[config.mk]
export PLATFORM = asap7
export DESIGN_NAME = dispense_motor_sched
export DESIGN_NICKNAME = d
export VERILOG_FILES = /design/src/rtl/dispense_pkg.sv /design/src/rtl/pwm_period_gen.sv /design/src/rtl/dispense_motor_sched.sv
export SDC_FILE = /design/constraint.sdc
export NUM_CORES = 1
export LEC_CHECK = 0
export BUFFER_PORTS_ARGS = -buffer_cell BUFx2_ASAP7_75t_R
export CAP_MARGIN = 20
export CORE_MARGIN = 0.75
export CORE_UTILIZATION = 25
export CORNER = BC
export CTS_CLUSTER_DIAMETER = 10
export DETAILED_ROUTE_END_ITERATION = 10
export SLEW_MARGIN = 20
export SYNTH_ARGS = -nofsm -noshare
export SYNTH_HDL_FRONTEND = slang
export SYNTH_SLANG_ARGS = --single-unit
[constraint.sdc]
# times in ps, capacitances in fF
create_clock -name clk -period 340 [get_ports clk]
set_input_delay 17 -clock clk [delete_from_list [all_inputs] [get_ports clk]]
set_output_delay 17 -clock clk [all_outputs]
set_load 3 [all_outputs]
[src/rtl/dispense_pkg.sv]
// Shared types and width helpers for the dispense motor scheduler.
package dispense_pkg;

  typedef enum logic [1:0] {
    IDLE,
    RAMP,
    RUN,
    GAP
  } state_e;

  function automatic int width_of(input int v);
    return (v > 1) ? $clog2(v) : 1;
  endfunction

endpackage

[src/rtl/pwm_period_gen.sv]
// Free-running PWM period counter with a registered compare output.
module pwm_period_gen
  import dispense_pkg::*;
#(
  parameter int PERIOD = 100,
  parameter int W      = width_of(PERIOD + 1)
) (
  input  logic         clk,
  input  logic         rst_n,
  input  logic         clr,
  input  logic         en,
  input  logic [W-1:0] duty,
  output logic         pwm,
  output logic         period_end
);

  logic [W-1:0] cnt_q, cnt_d;
  logic         pwm_q;

  assign period_end = (cnt_q == W'(PERIOD - 1));

  always_comb begin
    cnt_d = cnt_q + 1'b1;
    if (clr || period_end) cnt_d = '0;
  end

  // Compare against the next count so pwm lines up with cnt.
  always_ff @(posedge clk or negedge rst_n) begin
    if (!rst_n) begin
      cnt_q <= '0;
      pwm_q <= 1'b0;
    end else begin
      cnt_q <= cnt_d;
      pwm_q <= en && (cnt_d < duty);
    end
  end

  assign pwm = pwm_q;

endmodule

[src/rtl/dispense_motor_sched.sv]
// Round-robin share of one dispense motor: ramp, run, off-gap per grant.
// Define DISPENSE_RAMP_EN to include the soft-start RAMP state.
module dispense_motor_sched
  import dispense_pkg::*;
#(
  parameter int NUM_SLOTS   = 4,
  parameter int PERIOD      = 100,
  parameter int START_DUTY  = 20,
  parameter int RAMP_STEP   = 10,
  parameter int RUN_DUTY    = 50,
  parameter int RUN_PERIODS = 200,
  parameter int GAP_PERIODS = 2
) (
  input  logic                 clk,
  input  logic                 rst_n,
  input  logic [NUM_SLOTS-1:0] req,
  input  logic                 abort,
  output logic                 motor_pwm,
  output logic [NUM_SLOTS-1:0] motor_sel,
  output logic                 busy,
  output logic [NUM_SLOTS-1:0] done
);

  localparam int NW = width_of(NUM_SLOTS);
  localparam int DW = width_of(PERIOD + 1);
  localparam int PMAX = (RUN_PERIODS > GAP_PERIODS) ?
                        RUN_PERIODS : GAP_PERIODS;
  localparam int PW = width_of(PMAX + 1);

  if (START_DUTY > RUN_DUTY || RUN_DUTY > PERIOD ||
      RAMP_STEP < 1 || RUN_PERIODS < 1 || GAP_PERIODS < 1 ||
      NUM_SLOTS < 2 || NUM_SLOTS > 8) begin : g_bad_cfg
    $error("dispense_motor_sched: illegal parameters");
  end

  state_e               state_q, state_d;
  logic [DW-1:0]        duty_q, duty_d;
  logic [PW-1:0]        pcnt_q, pcnt_d;
  logic [NW-1:0]        last_q, gnt_idx, scan_idx;
  logic [NUM_SLOTS-1:0] sel_q, done_q;
  logic                 busy_q;
  logic                 gnt_vld, grant, fin;
  logic                 clr, en, period_end;

  // Descending scan so the smallest offset from last_q wins.
  always_comb begin
    gnt_vld  = 1'b0;
    gnt_idx  = last_q;
    scan_idx = last_q;
    for (int i = NUM_SLOTS; i >= 1; i--) begin
      scan_idx = NW'((int'(last_q) + i) % NUM_SLOTS);
      if (req[scan_idx]) begin
        gnt_vld = 1'b1;
        gnt_idx = scan_idx;
      end
    end
  end

  assign grant = (state_q == IDLE) && gnt_vld;

`ifdef DISPENSE_RAMP_EN
  int unsigned   ramp_sum;
  logic [DW-1:0] duty_ramp;

  always_comb begin
    ramp_sum  = 32'(duty_q) + 32'(RAMP_STEP);
    duty_ramp = (ramp_sum >= 32'(RUN_DUTY)) ?
                DW'(RUN_DUTY) : DW'(ramp_sum);
  end
`endif

  always_comb begin
    state_d = state_q;
    duty_d  = duty_q;
    pcnt_d  = pcnt_q;
    clr     = 1'b0;
    fin     = 1'b0;
    unique case (state_q)
      IDLE: begin
        clr = 1'b1;
        if (gnt_vld) begin
          pcnt_d = '0;
`ifdef DISPENSE_RAMP_EN
          state_d = RAMP;
          duty_d  = DW'(START_DUTY);
`else
          state_d = RUN;
          duty_d  = DW'(RUN_DUTY);
`endif
        end
      end
`ifdef DISPENSE_RAMP_EN
      RAMP: begin
        if (abort) begin
          state_d = GAP;
          clr     = 1'b1;
          pcnt_d  = '0;
        end else if (period_end) begin
          duty_d = duty_ramp;
          if (duty_ramp == DW'(RUN_DUTY)) begin
            state_d = RUN;
            pcnt_d  = '0;
          end
        end
      end
`endif
      RUN: begin
        if (abort) begin
          state_d = GAP;
          clr     = 1'b1;
          pcnt_d  = '0;
        end else if (period_end) begin
          if (pcnt_q == PW'(RUN_PERIODS - 1)) begin
            state_d = GAP;
            pcnt_d  = '0;
            fin     = 1'b1;
          end else begin
            pcnt_d = pcnt_q + 1'b1;
          end
        end
      end
      GAP: begin
        if (period_end) begin
          if (pcnt_q == PW'(GAP_PERIODS - 1)) begin
            state_d = IDLE;
            duty_d  = '0;
            pcnt_d  = '0;
          end else begin
            pcnt_d = pcnt_q + 1'b1;
          end
        end
      end
      default: begin
        state_d = IDLE;
        duty_d  = '0;
        pcnt_d  = '0;
      end
    endcase
    en = (state_d == RAMP) || (state_d == RUN);
  end

  always_ff @(posedge clk or negedge rst_n) begin
    if (!rst_n) begin
      state_q <= IDLE;
      duty_q  <= '0;
      pcnt_q  <= '0;
      last_q  <= NW'(NUM_SLOTS - 1);
      sel_q   <= '0;
      busy_q  <= 1'b0;
      done_q  <= '0;
    end else begin
      state_q <= state_d;
      duty_q  <= duty_d;
      pcnt_q  <= pcnt_d;
      busy_q  <= (state_d != IDLE);
      done_q  <= fin ? sel_q : '0;
      if (grant) begin
        last_q <= gnt_idx;
        sel_q  <= NUM_SLOTS'(1) << gnt_idx;
      end else if (state_d == IDLE) begin
        sel_q <= '0;
      end
    end
  end

  pwm_period_gen #(
    .PERIOD (PERIOD),
    .W      (DW)
  ) u_pwm (
    .clk        (clk),
    .rst_n      (rst_n),
    .clr        (clr),
    .en         (en),
    .duty       (duty_d),
    .pwm        (motor_pwm),
    .period_end (period_end)
  );

  assign motor_sel = sel_q;
  assign busy      = busy_q;
  assign done      = done_q;

endmodule

Word level (Yosys, flattened, before mapping). Cells that the tools add are included.

Bits in registers: 36. Input port bits: 7. Output and inout bits: 10. Word-level logic and storage cells: 84.

Add/sub/neg operators: 6. $lt $le $gt $ge: 5. Eq/ne operators: 10. Shift-type cells: 1. Muxes and demuxes: 44. Reductions and logical operators: 9.

Operators with widths (count): two-way mux 8 bit (6); two-way mux 7 bit (4); case mux 8 bit (3 select lines) (1); case mux 7 bit (3 select lines) (1); two-way mux 2 bit (10); two-way mux 1 bit (13); less-than comparator 2 x 3 -> 1 bit (second input constant) (4); two-way mux 4 bit (3); adder 8 x 1 -> 8 bit (second input constant) (1); binary-select mux 1 bit (select 2 bit) (4); == test 8 x 1 -> 1 bit (second input constant) (1); == test 8 bit (second input constant) (1); adder 7 x 1 -> 7 bit (second input constant) (1); == test 7 bit (second input constant) (1); less-than comparator 7 bit (1); == test 2 bit (second input constant) (3); case mux 2 bit (3 select lines) (1); adder 2 x 1 -> 2 bit (second input constant) (2); adder 2 bit (second input constant) (2); logical NOT 2 bit (2); nonzero test 2 bit (2); left shift 1 x 2 -> 4 bit (first input constant) (1); inequality test 3 x 2 -> 1 bit (second input constant) (1); AND reduction 3 bit (1); other kinds (6) (8).

Logic depth before layout (Yosys ltp). Gate-level depths: netlist of the first run.

Depth in word-level cells: 12. Depth in mapped cells: 9. Mapped depth without buffers: 7.

Hierarchy. Synthesis of the first run repeated with hierarchy kept, for this count alone.

Cell total of the unflattened synthesis: 203. Area, all modules: 29.612 µm².

Modules (own cells, without submodules): dispense_motor_sched (instances 1, cells each 137, area each 20.470 µm², sequential area each 10.235 µm²); pwm_period_gen (instances 1, cells each 66, area each 9.142 µm², sequential area each 3.033 µm²).

Worst setup path after synthesis of the first run. No wires, ideal clock.

Path kind: reg-to-reg. Start: reg pcnt_q[2]. End: reg u_pwm.pwm_q (netlist: u_pwm.pwm). Setup time: 5.2 ps. Arrival time: 224.7 ps. Required time: 334.8 ps. Slack: 110.1 ps. Stages on the path, launching flop included: 9. Period minus slack after synthesis: 229.9 ps. Cells stage by stage: DFFASRHQNx1 AND4x1 AND5x1 AO21x2 BUFx12f AOI211x1 MAJx2 OA221x2 OA21x2.

Longest elaborated chain between the ends: 8. Elaborated cells between the ends (all ways): 16. Those cells by class: order compare (1); eq/ne (4); mux (9); reduce/logical (2).

Ends and longest elaborated chain: start: declaration (RTL line dispense_motor_sched.sv:38) `logic [PW-1:0] pcnt_q, pcnt_d;`; start signal: assignment (RTL line dispense_motor_sched.sv:154) `pcnt_q <= pcnt_d;`; parallel branches: the longest is 7 deep, another holds less-than comparator 7 bit; logical AND 1 bit * (RTL line pwm_period_gen.sv:34) `pwm_q <= en && (cnt_d < duty);`; end signal: assignment (RTL line pwm_period_gen.sv:34); end: declaration (RTL line pwm_period_gen.sv:18) `logic pwm_q;`.

Mark *: on every way between the ends. A chain may end at the register's enable or synchronous reset.

Worst setup path after layout of the first run. Ends and elaborated chain as after synthesis.

==> out/results.tsv, run 1 <==
stage	metric	value	unit
run_status	outcome	complete, no violations	
yosys	yosysUniqueCellTypes	37	
clock_network	cts_resized	0	
critical_path	critPathCaptureType	flip-flop	
clock_network	clock_path_buffers	2	
critical_path	crit_path_cell_trace	AND4x1 > AND5x1 > AO21x2 > AO21x2 > XNOR2x2 > OA21x2 > OA21x2	
timing	hold_viol	0	
critical_path	r2r_slack	96	ps
pwr	leakagePower	18.96	nW
yosys	synthCells	198	
yosys	yosys_warnings	1	
floorplanning	die-height	12.23	um
timing	relSlewSlack	62.81	%
grt	grt_usage	3.977	%
placement	place.gp.congestion	0.5103	
timing	setup_slack	96.37	ps
clock_network	path_clk_slew	17	ps
critical_path	required	368	ps
run	maxCapViolCount	0	
detailed_routing	dr_wl_m4	19	um
finish	syn2layout_area_growth	17.06	%
critical_path	cp-start-kind	flip-flop	
critical_path	reg2reg_to	u_pwm.pwm	
detailed_routing	wirelength	461	um
floorplanning	dieArea	149.6	um^2
pwr	swShare	25.71	%
detailed_routing	drt-m2-wl	190	um
clock_network	numCtsBuffers	5	
detailed_routing	drtAntennaViolNets	0	
yosys	netlist_area	28.80	um^2
floorplanning	ios	17	
detailed_routing	avgViaCountPerCell	5.606	
yosys	synth_area_leader_cell	DFFASRHQNx1	
grt	overflow	0	
critical_path	worst_ep_arrival_time	271	ps
detailed_routing	vias	1833	
clock_network	cts_tree	built	
critical_path	critPathKind	flip-flop to flip-flop	
detailed_routing	drc	0	
pwr	power_per_cell_area	7341	mW/mm^2
floorplanning	die_x	12.23	um
floorplanning	core_area	112.6	um^2
detailed_routing	wl_m3	235	um
clock_network	htree_num_levels	2	
timing	period_minus_slack	243.6	ps
critical_path	path_buf_inv	0	
yosys	syn_avg_cell_area	0.1454	um^2
timing	fin_tns_setup	0	ps
timing	slew_viol_final	0	
grt	grt_pass1_vias	1718	
yosys	synth_seq_cells	35	
timing	rsz0062_at_grt	false	
timing	fmax	4105	MHz
clock_network	cts-root-buf	BUFx4	
detailed_routing	drt_iter0_markers	52	
yosys	synth_top_area_share	46.08	%
finish	insertedDiodeCount	0	
critical_path	reg2regPathDepth	7	
pwr	peakVddDrop	2.016	mV
detailed_routing	firstDrtPassIters	3	
floorplanning	rows	39	
critical_path	worstReg2RegStart	pcnt_q[2]	
pwr	internal_power	0.1838	mW
worst_hold_path	min_to	done[0]	
critical_path	crit_fanout	15	
detailed_routing	top_layer	M5	
clock_network	clock_latency	41	ps
yosys	synth.top_cells.by_area	DFFASRHQNx1 46%, OAI22x1 6.6%, NAND2x1 5.2%, OA21x2 5.0%, INVx1 4.9%	
finish	drive_above_1_share	26.91	%
yosys	seq_area_frac_synth	46.08	%
timing	finalSetupViolations	0	
timing	clock_skew	2.465	ps
timing	tightest_slew	119.0	ps
pwr	pwr-share-clk	47.4	%
grt	grt_max_degree	36	
placement	dpl.hpwl	343.4	um
placement	portBuffers	16	
timing	min_period_over_period	71.66	%
grt	grt_pass1_wl	774	um
pwr	pwr-share-comb	5.1	%
finish	final_nets	255	
placement	post-place-ws	101.3	ps
pwr	seqPwrFrac	47.5	%
detailed_routing	wl_per_cell	1.410	um
worst_hold_path	hold_class	primary input to flip-flop	
timing	hold-worst-slack	1.096	ps
worst_hold_path	min_from	abort	
critical_path	critPathTopFamily	compound AO/OA/AOI/OAI gates	
pwr	power.switching	0.06361	mW
floorplanning	initial_core_util	25.58	%
worst_hold_path	whs_path_depth	3	
critical_path	cp_slowest_stage_delay	55	ps
critical_path	slowest_stage	DFFASRHQNx1	
clock_network	cts.sinks	35	
==> area by class of cell <==
| type | count | area (um^2) |
|---|---|---|
| Sequential cell | 35 | 13.27 |
| Tap cell | 78 | 2.274 |
| Inverter | 33 | 1.458 |
| Multi-Input combinational cell | 121 | 12.99 |
| Timing Repair Buffer | 17 | 1.239 |
| Fill cell | 529 | 78.88 |
| Tie cell | 35 | 1.531 |
| Clock inverter | 1 | 0.08748 |
| Clock buffer | 7 | 0.8602 |
==> cell usage after synthesis <==
cell type	count
TIEHIx1	1
OAI21x1	3
BUFx3	3
AO21x2	3
NOR2x1	12
AOI22x1	1
OR3x1	6
AO22x1	3
OR4x1	2
MAJx2	1
DFFASRHQNx1	35
AOI211x1	1
OAI22x1	13
AOI21x1	3
BUFx12f	1
AND3x1	5
OR5x2	1
BUFx6f	3
XOR2x2	3
AO32x1	1
AND2x2	7
AO21x1	7
OR2x4	2
OR2x2	7
OA21x2	14
AND4x1	1
AOI221x1	1
INVx2	1
OA221x2	1
BUFx2	1
AND3x2	1
NAND2x1	17
AND5x1	2
NAND3x1	1
INVx1	32
XNOR2x2	1
OR5x1	1
==> registers in the layout, indices dropped and copies added, names as in the netlist <==
register     count
busy             1
done             4
duty_q           7
last_q           2
motor_sel        4
pcnt_q           8
state_q          1
u_pwm.cnt_q      7
u_pwm.pwm        1
==> cell usage in the layout (no fill, tap or decap), drive strengths merged, types with 3 or more instances in the layout <==
cell / instances
AO21: 10
AND2: 7
TIEHI: 35
INV: 34
OR2: 9
OAI21: 3
NOR2: 12
AO22: 3
AND3: 6
BUF: 24
NAND2: 17
XOR2: 3
OR3: 6
AOI21: 3
OAI22: 13
OA21: 14
DFFASRHQN: 35
==> how the worst max path moves through the flow <==
| stage | start | slack (ps) | depth (start not counted) | to |
|---|---|---|---|---|
| after detailed placement | pcnt_q[2] | 101 | 7 | u_pwm.pwm |
| after global routing | pcnt_q[6] | 91 | 7 | u_pwm.pwm |
| final | pcnt_q[2] | 96 | 7 | u_pwm.pwm |
| after floorplan | pcnt_q[2] | 110 | 8 | u_pwm.pwm |
| after CTS | pcnt_q[2] | 98 | 7 | u_pwm.pwm |
| after global placement | pcnt_q[2] | 103 | 7 | u_pwm.pwm |
==> routing by layer <==
metal / up-vias / global-route usage, %
M1: 723 / -
M2: 1021 / 8.756
M3: 68 / 8.057
M4: 21 / 1.204
M5: 0 / 1.385
M6: 0 / 0
M7: - / 0
==> per-stage QoR <==
step                      instances  power, mW  utilization, %  area [um^2]
after floorplan                 232     0.1274               -        30.28
after global placement          318     0.1331           29.03        32.69
after detailed placement        318     0.1332           29.03        32.69
after CTS                       327     0.2499           29.94        33.71
after global routing            327     0.2556           29.94        33.71
final                           327     0.2475           29.94        33.71
==> power by group through the flow <==
stage	registers [mW]	clock network (mW)	logic (mW)
4_1_cts	0.118	0.120	0.0126
5_1_grt	0.117	0.125	0.0137
2_1_floorplan	0.121	0	0.00670
6_report	0.118	0.117	0.0126
3_3_place_gp	0.121	0	0.0122
3_5_place_dp	0.121	0	0.0124
==> timing repair <==
action | CTS | global route
setup buffers | 0 | 0
hold buffers | 1 | 0
hold endpoints to repair | 33 | 0
==> worst reg2reg max path: cells and delay by family (launching register included) <==
kind,cells,stage delay [ps]
flip-flops,1,55
AO/OA/AOI/OAI,4,94
AND/OR/NAND/NOR,2,59
XOR/XNOR,1,23
==> kinds of logic after synthesis <==
logic type / synth area share [%]
simple gates: 20.86
compound gates: 21.57
buf+inv: 8.658
flops: 46.08
xor+xnor: 2.228
fa+ha+maj: 0.4557
other cells: 0.1519
(Power assumes the default switching activity.)
==> run 2, diff against run 1 <==
ABC_AREA = 1   (was unset)
clock period = 220 ps   (was 340 ps; I/O delays follow)
==> out/results.tsv, run 2 <==
stage	metric	value	unit	change
run_status	outcome	finished with violations		
run_status	violations	negative setup slack		
yosys	synth_most_common_cell	INVx1		
yosys	synth_seq_cells	35		unchanged
critical_path	cp-start-kind	flip-flop		
detailed_routing	wl_per_cell	1.252	um	-11%
finish	reg_top3	pcnt_q: 8 flops, duty_q: 7 flops, u_pwm.cnt_q: 7 flops		
floorplanning	rows	42		+7.7%
finish	mostFrequentLayoutCell	INVx1		
detailed_routing	wirelength	557	um	+21%
yosys	synth_top_area_share	40.35	%	-5.7 points
finish	final_cells	445		+36%
grt	overflow	0		unchanged
detailed_routing	drc	0		unchanged
clock_network	numCtsBuffers	5		unchanged
yosys	syn_avg_cell_area	0.1284	um^2	-12%
timing	finalSetupViolations	1		+1
detailed_routing	vias	2272		+24%
timing	min_period_over_period	101.0	%	+29 points
yosys	netlist_area	32.88	um^2	+14%
yosys	yosys_warnings	1		unchanged
floorplanning	dieArea	168.1	um^2	+12%
clock_network	path_clk_slew	16	ps	about the same
run	maxCapViolCount	0		unchanged
clock_network	clock_latency	41	ps	about the same
detailed_routing	avgViaCountPerCell	5.106		-8.9%
pwr	peakVddDrop	4.463	mV	+120%
critical_path	required	247	ps	-120 ps
clock_network	cts.sinks	35		unchanged
timing	clock_skew	2.816	ps	+0.3513 ps
finish	final_nets	368		+44%
placement	dpl.hpwl	454	um	+32%
critical_path	reg2regPathDepth	12		+5
critical_path	worstReg2RegStart	u_pwm.cnt_q[0]		
placement	dp_cells	427		+34%
yosys	synth.top_cells.by_area	DFFASRHQNx1 40%, NAND2x1 9.8%, NOR2x1 8.8%, INVx1 6.5%, AOI21x1 5.0%		
pwr	leakagePower	23.78	nW	+25%
grt	grt_usage	4.310	%	+0.33 points
grt	grt_max_degree	19		-47%
timing	rsz0062_at_grt	true		
detailed_routing	drt_iter0_markers	27		-48%
timing	period_minus_slack	222.2	ps	-21.39 ps
finish	syn2layout_area_growth	31.53	%	
critical_path	critPathKind	flip-flop to flip-flop		
pwr	power	1.062	mW	+330%
pwr	internal_power	0.6178	mW	+240%
pwr	power.switching	0.4439	mW	+600%
clock_network	cts_tree	built		
finish	largest_register_ffs	8		unchanged
pwr	seqPwrFrac	26.2	%	-21 points
pwr	power_per_cell_area	24550	mW/mm^2	+230%
floorplanning	ios	17		unchanged
yosys	synth_top_flop_cell	DFFASRHQNx1		
finish	drive_above_1_share	31.86	%	+4.9 points
clock_network	clock_path_buffers	2		unchanged
pwr	pwr-share-clk	17.3	%	-30 points
critical_path	reg2reg_to	u_pwm.pwm		
finish	insertedDiodeCount	0		unchanged
grt	grt_pass1_vias	2171		+26%
yosys	synth_xor_area_share	2.528	%	+0.30 points
placement	portBuffers	16		unchanged
yosys	synth_comb_area_leader	simple AND/OR/NAND/NOR gates		
yosys	synth-simple-area-share	32.77	%	+12 points
finish	final_cell_area	43.24	um^2	+28%
pwr	swShare	41.81	%	+16 points
floorplanning	die-height	12.97	um	+6.0%
floorplanning	initial_core_util	25.33	%	-0.25 points
pwr	pwr-share-comb	56.5	%	+51 points
yosys	synthTopCellsByCount	49 x INVx1, 37 x NAND2x1, 35 x DFFASRHQNx1, 33 x NOR2x1, 14 x AOI21x1		
detailed_routing	firstDrtPassIters	3		unchanged
placement	place.gp.congestion	0.5408		+6.0%
finish	final_cell_mix	49 x INVx1, 43 x BUFx3, 36 x NAND2x1		
detailed_routing	drtAntennaViolNets	0		unchanged
timing	hold_viol	0		unchanged
timing	relSlewSlack	80.07	%	+17 points
critical_path	worst_ep_arrival_time	250	ps	-22 ps
placement	placed_cell_area	41.29	um^2	+26%
yosys	yosysUniqueCellTypes	27		-27%
timing	setup_slack	-2.245	ps	-98.61 ps
critical_path	crit_fanout	8		-7
worst_hold_path	hold_class	primary input to async pin		
yosys	async_flop_share	100.0	%	unchanged
clock_network	cts-root-buf	BUFx4		
finish	top_register	pcnt_q		
yosys	synth_compound_area_share	16.45	%	-5.1 points
timing	slew_viol_final	0		unchanged
floorplanning	core_area	129.8	um^2	+15%
clock_network	htree_num_levels	2		unchanged
timing	tightest_slew	63.78	ps	-55.22 ps
yosys	synth_area_leader_cell	DFFASRHQNx1		
floorplanning	die_x	12.97	um	+6.0%
yosys	synthCells	256		+29%
yosys	synthAdderAreaFrac	0	%	-0.46 points
yosys	seq_area_frac_synth	40.35	%	-5.7 points
critical_path	critPathCaptureType	flip-flop		
critical_path	r2r_slack	-2	ps	-99 ps
grt	grt_pass1_wl	935	um	+21%
timing	fmax	4500	MHz	+9.6%
run 2: cell types whose count changed in the layout (fill, tap and decap cells not counted), sizes merged, moves of 3 or more:
cell,delta
OR2,-8
NOR3,+3
OA21,-3
NAND2,+23
AO22,-3
INV,+20
AOI21,+11
BUF,+48
OAI22,-11
NAND3,+5
OAI21,+7
OR3,-5
NOR2,+26
AND2,+6
run 2: power groups by stage:
stage	Clock (mW)	Sequential (mW)	Combinational [mW]
after floorplan	0	0.291	0.454
after global placement	0	0.284	0.582
after detailed placement	0	0.285	0.586
after CTS	0.187	0.280	0.598
after global routing	0.194	0.282	0.629
final	0.184	0.278	0.600
run 2: cells by family after synthesis:
family                    Yosys count
buffers and inverters              55
DFF                                35
and+or+nand+nor                   110
AOI/OAI and AO/OA                  50
other                               1
xor gates and xnor gates            5
run 2: stage by stage:
step	hold WS (ps)	util, %	worst slack, ps	TNS, ps
CTS	1.365	33.18	-3.142	-3.142
detailed placement	23.68	31.81	-5.436	-5.436
finish	1.132	33.31	-2.245	-2.245
global route	1.861	33.31	-8.782	-8.782
global placement	23.25	31.81	-1.723	-1.723
floorplan	-14.79	-	-15.70	-15.70
run 2: layout make-up:
class                           instances  area, um^2
Fill cell                             651       86.58
Multi-Input combinational cell        165       17.07
Tie cell                               35       1.531
Sequential cell                        35       13.27
Tap cell                               84       2.449
Inverter                               54       2.493
Timing Repair Buffer                   65       5.511
Clock buffer                            7      0.9185
run 2: worst max-delay path by stage:
stage,from,end,slack [ps]
floorplan,u_pwm.cnt_q[0],u_pwm.pwm,-16
global placement,u_pwm.cnt_q[0],u_pwm.pwm,-2
detailed placement,u_pwm.cnt_q[0],u_pwm.pwm,-5
CTS,u_pwm.cnt_q[1],u_pwm.pwm,-3
global route,u_pwm.cnt_q[1],u_pwm.pwm,-9
finish,u_pwm.cnt_q[0],u_pwm.pwm,-2
run 2: repair_timing:
action,4_1_cts,5_1_grt
hold buffers,4,0
resized for setup,2,0
endpoints found under the setup margin,1,5
setup buffers,5,2
pin swaps,7,2
endpoints found under the hold margin,20,0
run 2: worst max-delay path: stages (launching register included):
cell	delay [ps]
DFFASRHQNx1	49
NOR2x2	17
INVx4	9
NOR2x2	8
NAND2x2	14
OAI21x1	10
BUFx6f	17
AOI21x1	14
XOR2x1	24
NOR2x2	13
NAND2x2	12
NOR2x2	9
NOR2x2	7
run 2: metal layers:
metal  GRT usage (%)  wire, um
M7                 0         0
M6                 0         0
M5            0.6119         5
M4             1.348        29
M3             9.030       289
M2             9.876       233
==> run 3, diff against run 2 <==
BUFFER_PORTS_ARGS = -buffer_cell BUFx4_ASAP7_75t_R   (was -buffer_cell BUFx2_ASAP7_75t_R)
CORE_ASPECT_RATIO = 0.5   (was unset)
==> out/results.tsv, run 3 (synthesis results as in run 2) <==
stage	metric	value	unit	change
floorplanning	core_area	126.8	um^2	-2.3%
grt	grt_usage	4.549	%	+0.24 points
timing	min_period_over_period	102.8	%	+1.8 points
clock_network	cts_tree	built		
pwr	seqPwrFrac	25.2	%	-1.0 points
finish	reg_top3	pcnt_q: 8 flops, duty_q: 7 flops, u_pwm.cnt_q: 7 flops		
critical_path	reg2reg_to	u_pwm.pwm		
grt	grt_pass1_wl	999	um	+6.8%
finish	final_cell_area	43.90	um^2	+1.5%
timing	period_minus_slack	226.2	ps	+3.932 ps
critical_path	cp_slowest_stage_delay	50	ps	about the same
timing	fmax	4421	MHz	-1.7%
clock_network	htree_num_levels	2		unchanged
placement	place.gp.congestion	0.5443		+0.65%
timing	relSlewSlack	65.09	%	-15 points
clock_network	cts.sinks	35		unchanged
pwr	pwr-share-comb	58.0	%	+1.5 points
timing	rsz0062_at_grt	true		
clock_network	path_clk_slew	18	ps	+2 ps
detailed_routing	drc	0		unchanged
critical_path	reg2regPathDepth	13		+1
critical_path	critPathCaptureType	flip-flop		
clock_network	numCtsBuffers	5		unchanged
placement	dp_cells	410		-4.0%
critical_path	cp-start-kind	flip-flop		
floorplanning	rows	29		-31%
critical_path	slowest_stage	DFFASRHQNx1		
timing	hold_viol	0		unchanged
floorplanning	dieArea	170.2	um^2	+1.2%
grt	grt_max_degree	34		+15
grt	overflow	0		unchanged
clock_network	clock_latency	42	ps	about the same
finish	final_cells	430		-3.4%
pwr	leakagePower	25.65	nW	+7.9%
critical_path	critPathKind	flip-flop to flip-flop		
clock_network	clock_path_buffers	2		unchanged
worst_hold_path	min_from	abort		
timing	slew_viol_final	0		unchanged
critical_path	crit_path_cell_trace	INVx3 > NAND3x1 > INVx1 > NAND2x2 > BUFx6f > NAND2x2 > BUFx3 > AO21x2 > NOR2x1 > NOR2x1 > NAND3x1 > NOR2x2 > NOR2x2		
critical_path	worstReg2RegStart	u_pwm.cnt_q[5]		
run_status	outcome	finished with violations		
worst_hold_path	whs_path_depth	5		
timing	clock_skew	2.354	ps	-0.4618 ps
detailed_routing	wirelength	573	um	+2.9%
pwr	pwr-share-clk	16.8	%	-0.5 points
clock_network	cts-root-buf	BUFx4		
worst_hold_path	min_to	state_q[0]		
placement	placed_cell_area	41.84	um^2	+1.3%
floorplanning	die-height	9.609	um	-26%
finish	mostFrequentLayoutCell	BUFx3		
run_status	violations	negative setup slack		
critical_path	r2r_slack	-6	ps	-4 ps
run	maxCapViolCount	0		unchanged
worst_hold_path	hold_class	primary input to flip-flop		
timing	tightest_slew	111.7	ps	+47.93 ps
pwr	power.switching	0.4685	mW	+5.5%
detailed_routing	firstDrtPassIters	2		-1
finish	final_nets	378		+2.7%
pwr	swShare	42.65	%	+0.84 points
placement	dpl.hpwl	446.6	um	-1.6%
finish	n_fill_cell	615		-5.5%
finish	final_cell_mix	51 x BUFx3, 47 x INVx1, 36 x NAND2x1		
finish	largest_register_ffs	8		unchanged
detailed_routing	drtAntennaViolNets	0		unchanged
grt	grt_pass1_vias	2257		+4.0%
finish	syn2layout_area_growth	33.53	%	
critical_path	worst_ep_arrival_time	256	ps	+6 ps
timing	setup_slack	-6.177	ps	-3.932 ps
detailed_routing	vias	2310		+1.7%
pwr	internal_power	0.6299	mW	+2.0%
finish	insertedDiodeCount	0		unchanged
pwr	power_per_cell_area	25020	mW/mm^2	+1.9%
detailed_routing	avgViaCountPerCell	5.372		+5.2%
placement	portBuffers	16		unchanged
finish	drive_above_1_share	34.68	%	+2.8 points
detailed_routing	wl_per_cell	1.333	um	+6.5%
pwr	peakVddDrop	3.966	mV	-11%
floorplanning	ios	17		unchanged
critical_path	required	249	ps	+2 ps
critical_path	crit_fanout	3		-5
finish	top_register	pcnt_q		
timing	finalSetupViolations	1		unchanged
detailed_routing	drt_iter0_markers	16		-41%
floorplanning	initial_core_util	25.92	%	+0.59 points
floorplanning	die_x	17.72	um	+37%
run 3: cell types whose count changed in the layout (fill, tap and decap cells not counted), moves of 2 or more:
cell	before	now
INVx1	49	47
BUFx3	43	51
BUFx4	5	21
INVx2	2	5
BUFx2	20	5
run 3: worst max path at each step:
stage | startpoint | endpoint | slack, ps | cells past startpoint
6_report | u_pwm.cnt_q[5] | u_pwm.pwm | -6 | 13
3_5_place_dp | u_pwm.cnt_q[1] | u_pwm.pwm | -11 | 15
3_3_place_gp | u_pwm.cnt_q[1] | u_pwm.pwm | -8 | 15
2_1_floorplan | u_pwm.cnt_q[0] | u_pwm.pwm | -16 | 11
4_1_cts | u_pwm.cnt_q[5] | u_pwm.pwm | -7 | 13
5_1_grt | pcnt_q[0] | u_pwm.pwm | -17 | 13
run 3: final cells by class:
| class | instances | area (um^2) | share of cell area [%] |
|---|---|---|---|
| Multi-Input combinational cell | 165 | 17.09 | 38.92 |
| Clock inverter | 2 | 0.1750 | 0.3985 |
| Inverter | 54 | 2.508 | 5.712 |
| Tap cell | 58 | 1.691 | 3.853 |
| Tie cell | 35 | 1.531 | 3.487 |
| Clock buffer | 6 | 0.7436 | 1.694 |
| Sequential cell | 35 | 13.27 | 30.22 |
| Timing Repair Buffer | 75 | 6.896 | 15.71 |
run 3: worst max-delay path: cells and delay by family, from the launching register on:
kind	cells	cell delay [ps]
AOI/OAI and AO/OA	1	21
and+or+nand+nor	8	92
buffers and inverters	4	49
DFF	1	50
run 3: through the flow:
stage / TNS, ps / total power, mW / worst slack (ps) / utilization (%) / hold slack (ps)
5_1_grt: -16.54 / 1.146 / -16.54 / 34.61 / 7.047
4_1_cts: -6.761 / 1.097 / -6.761 / 34.45 / 5.267
3_3_place_gp: -7.934 / 0.8934 / -7.934 / 32.99 / 24.56
6_report: -6.177 / 1.098 / -6.177 / 34.61 / 6.005
2_1_floorplan: -15.70 / 0.7442 / -15.70 / - / -14.79
3_5_place_dp: -10.90 / 0.8949 / -10.90 / 32.99 / 24.31
run 3: what timing repair did:
item | CTS | global route
gates resized for setup | 4 | 2
hold buffers | 5 | 0
setup buffers | 5 | 2
pin swaps | 13 | 6
endpoints found under the hold margin | 35 | 0
cloned | 0 | 0
setup endpoints to repair | 1 | 5
run 3: power groups by stage:
stage	clock [mW]	combinational (mW)	sequential, mW
floorplan	0	0.454	0.291
global placement	0	0.610	0.283
detailed placement	0	0.611	0.284
CTS	0.187	0.633	0.278
global route	0.196	0.669	0.281
finish	0.184	0.637	0.277
run 3: routing by layer:
metal  part of all wire [%]  track usage, %  routed length [um]
M7                        0               0                   0
M6                        0               0                   0
M5                      2.8           1.303                  16
M4                      3.0          0.9784                  17
M3                       49           9.354                 281
M2                       45           10.36                 257
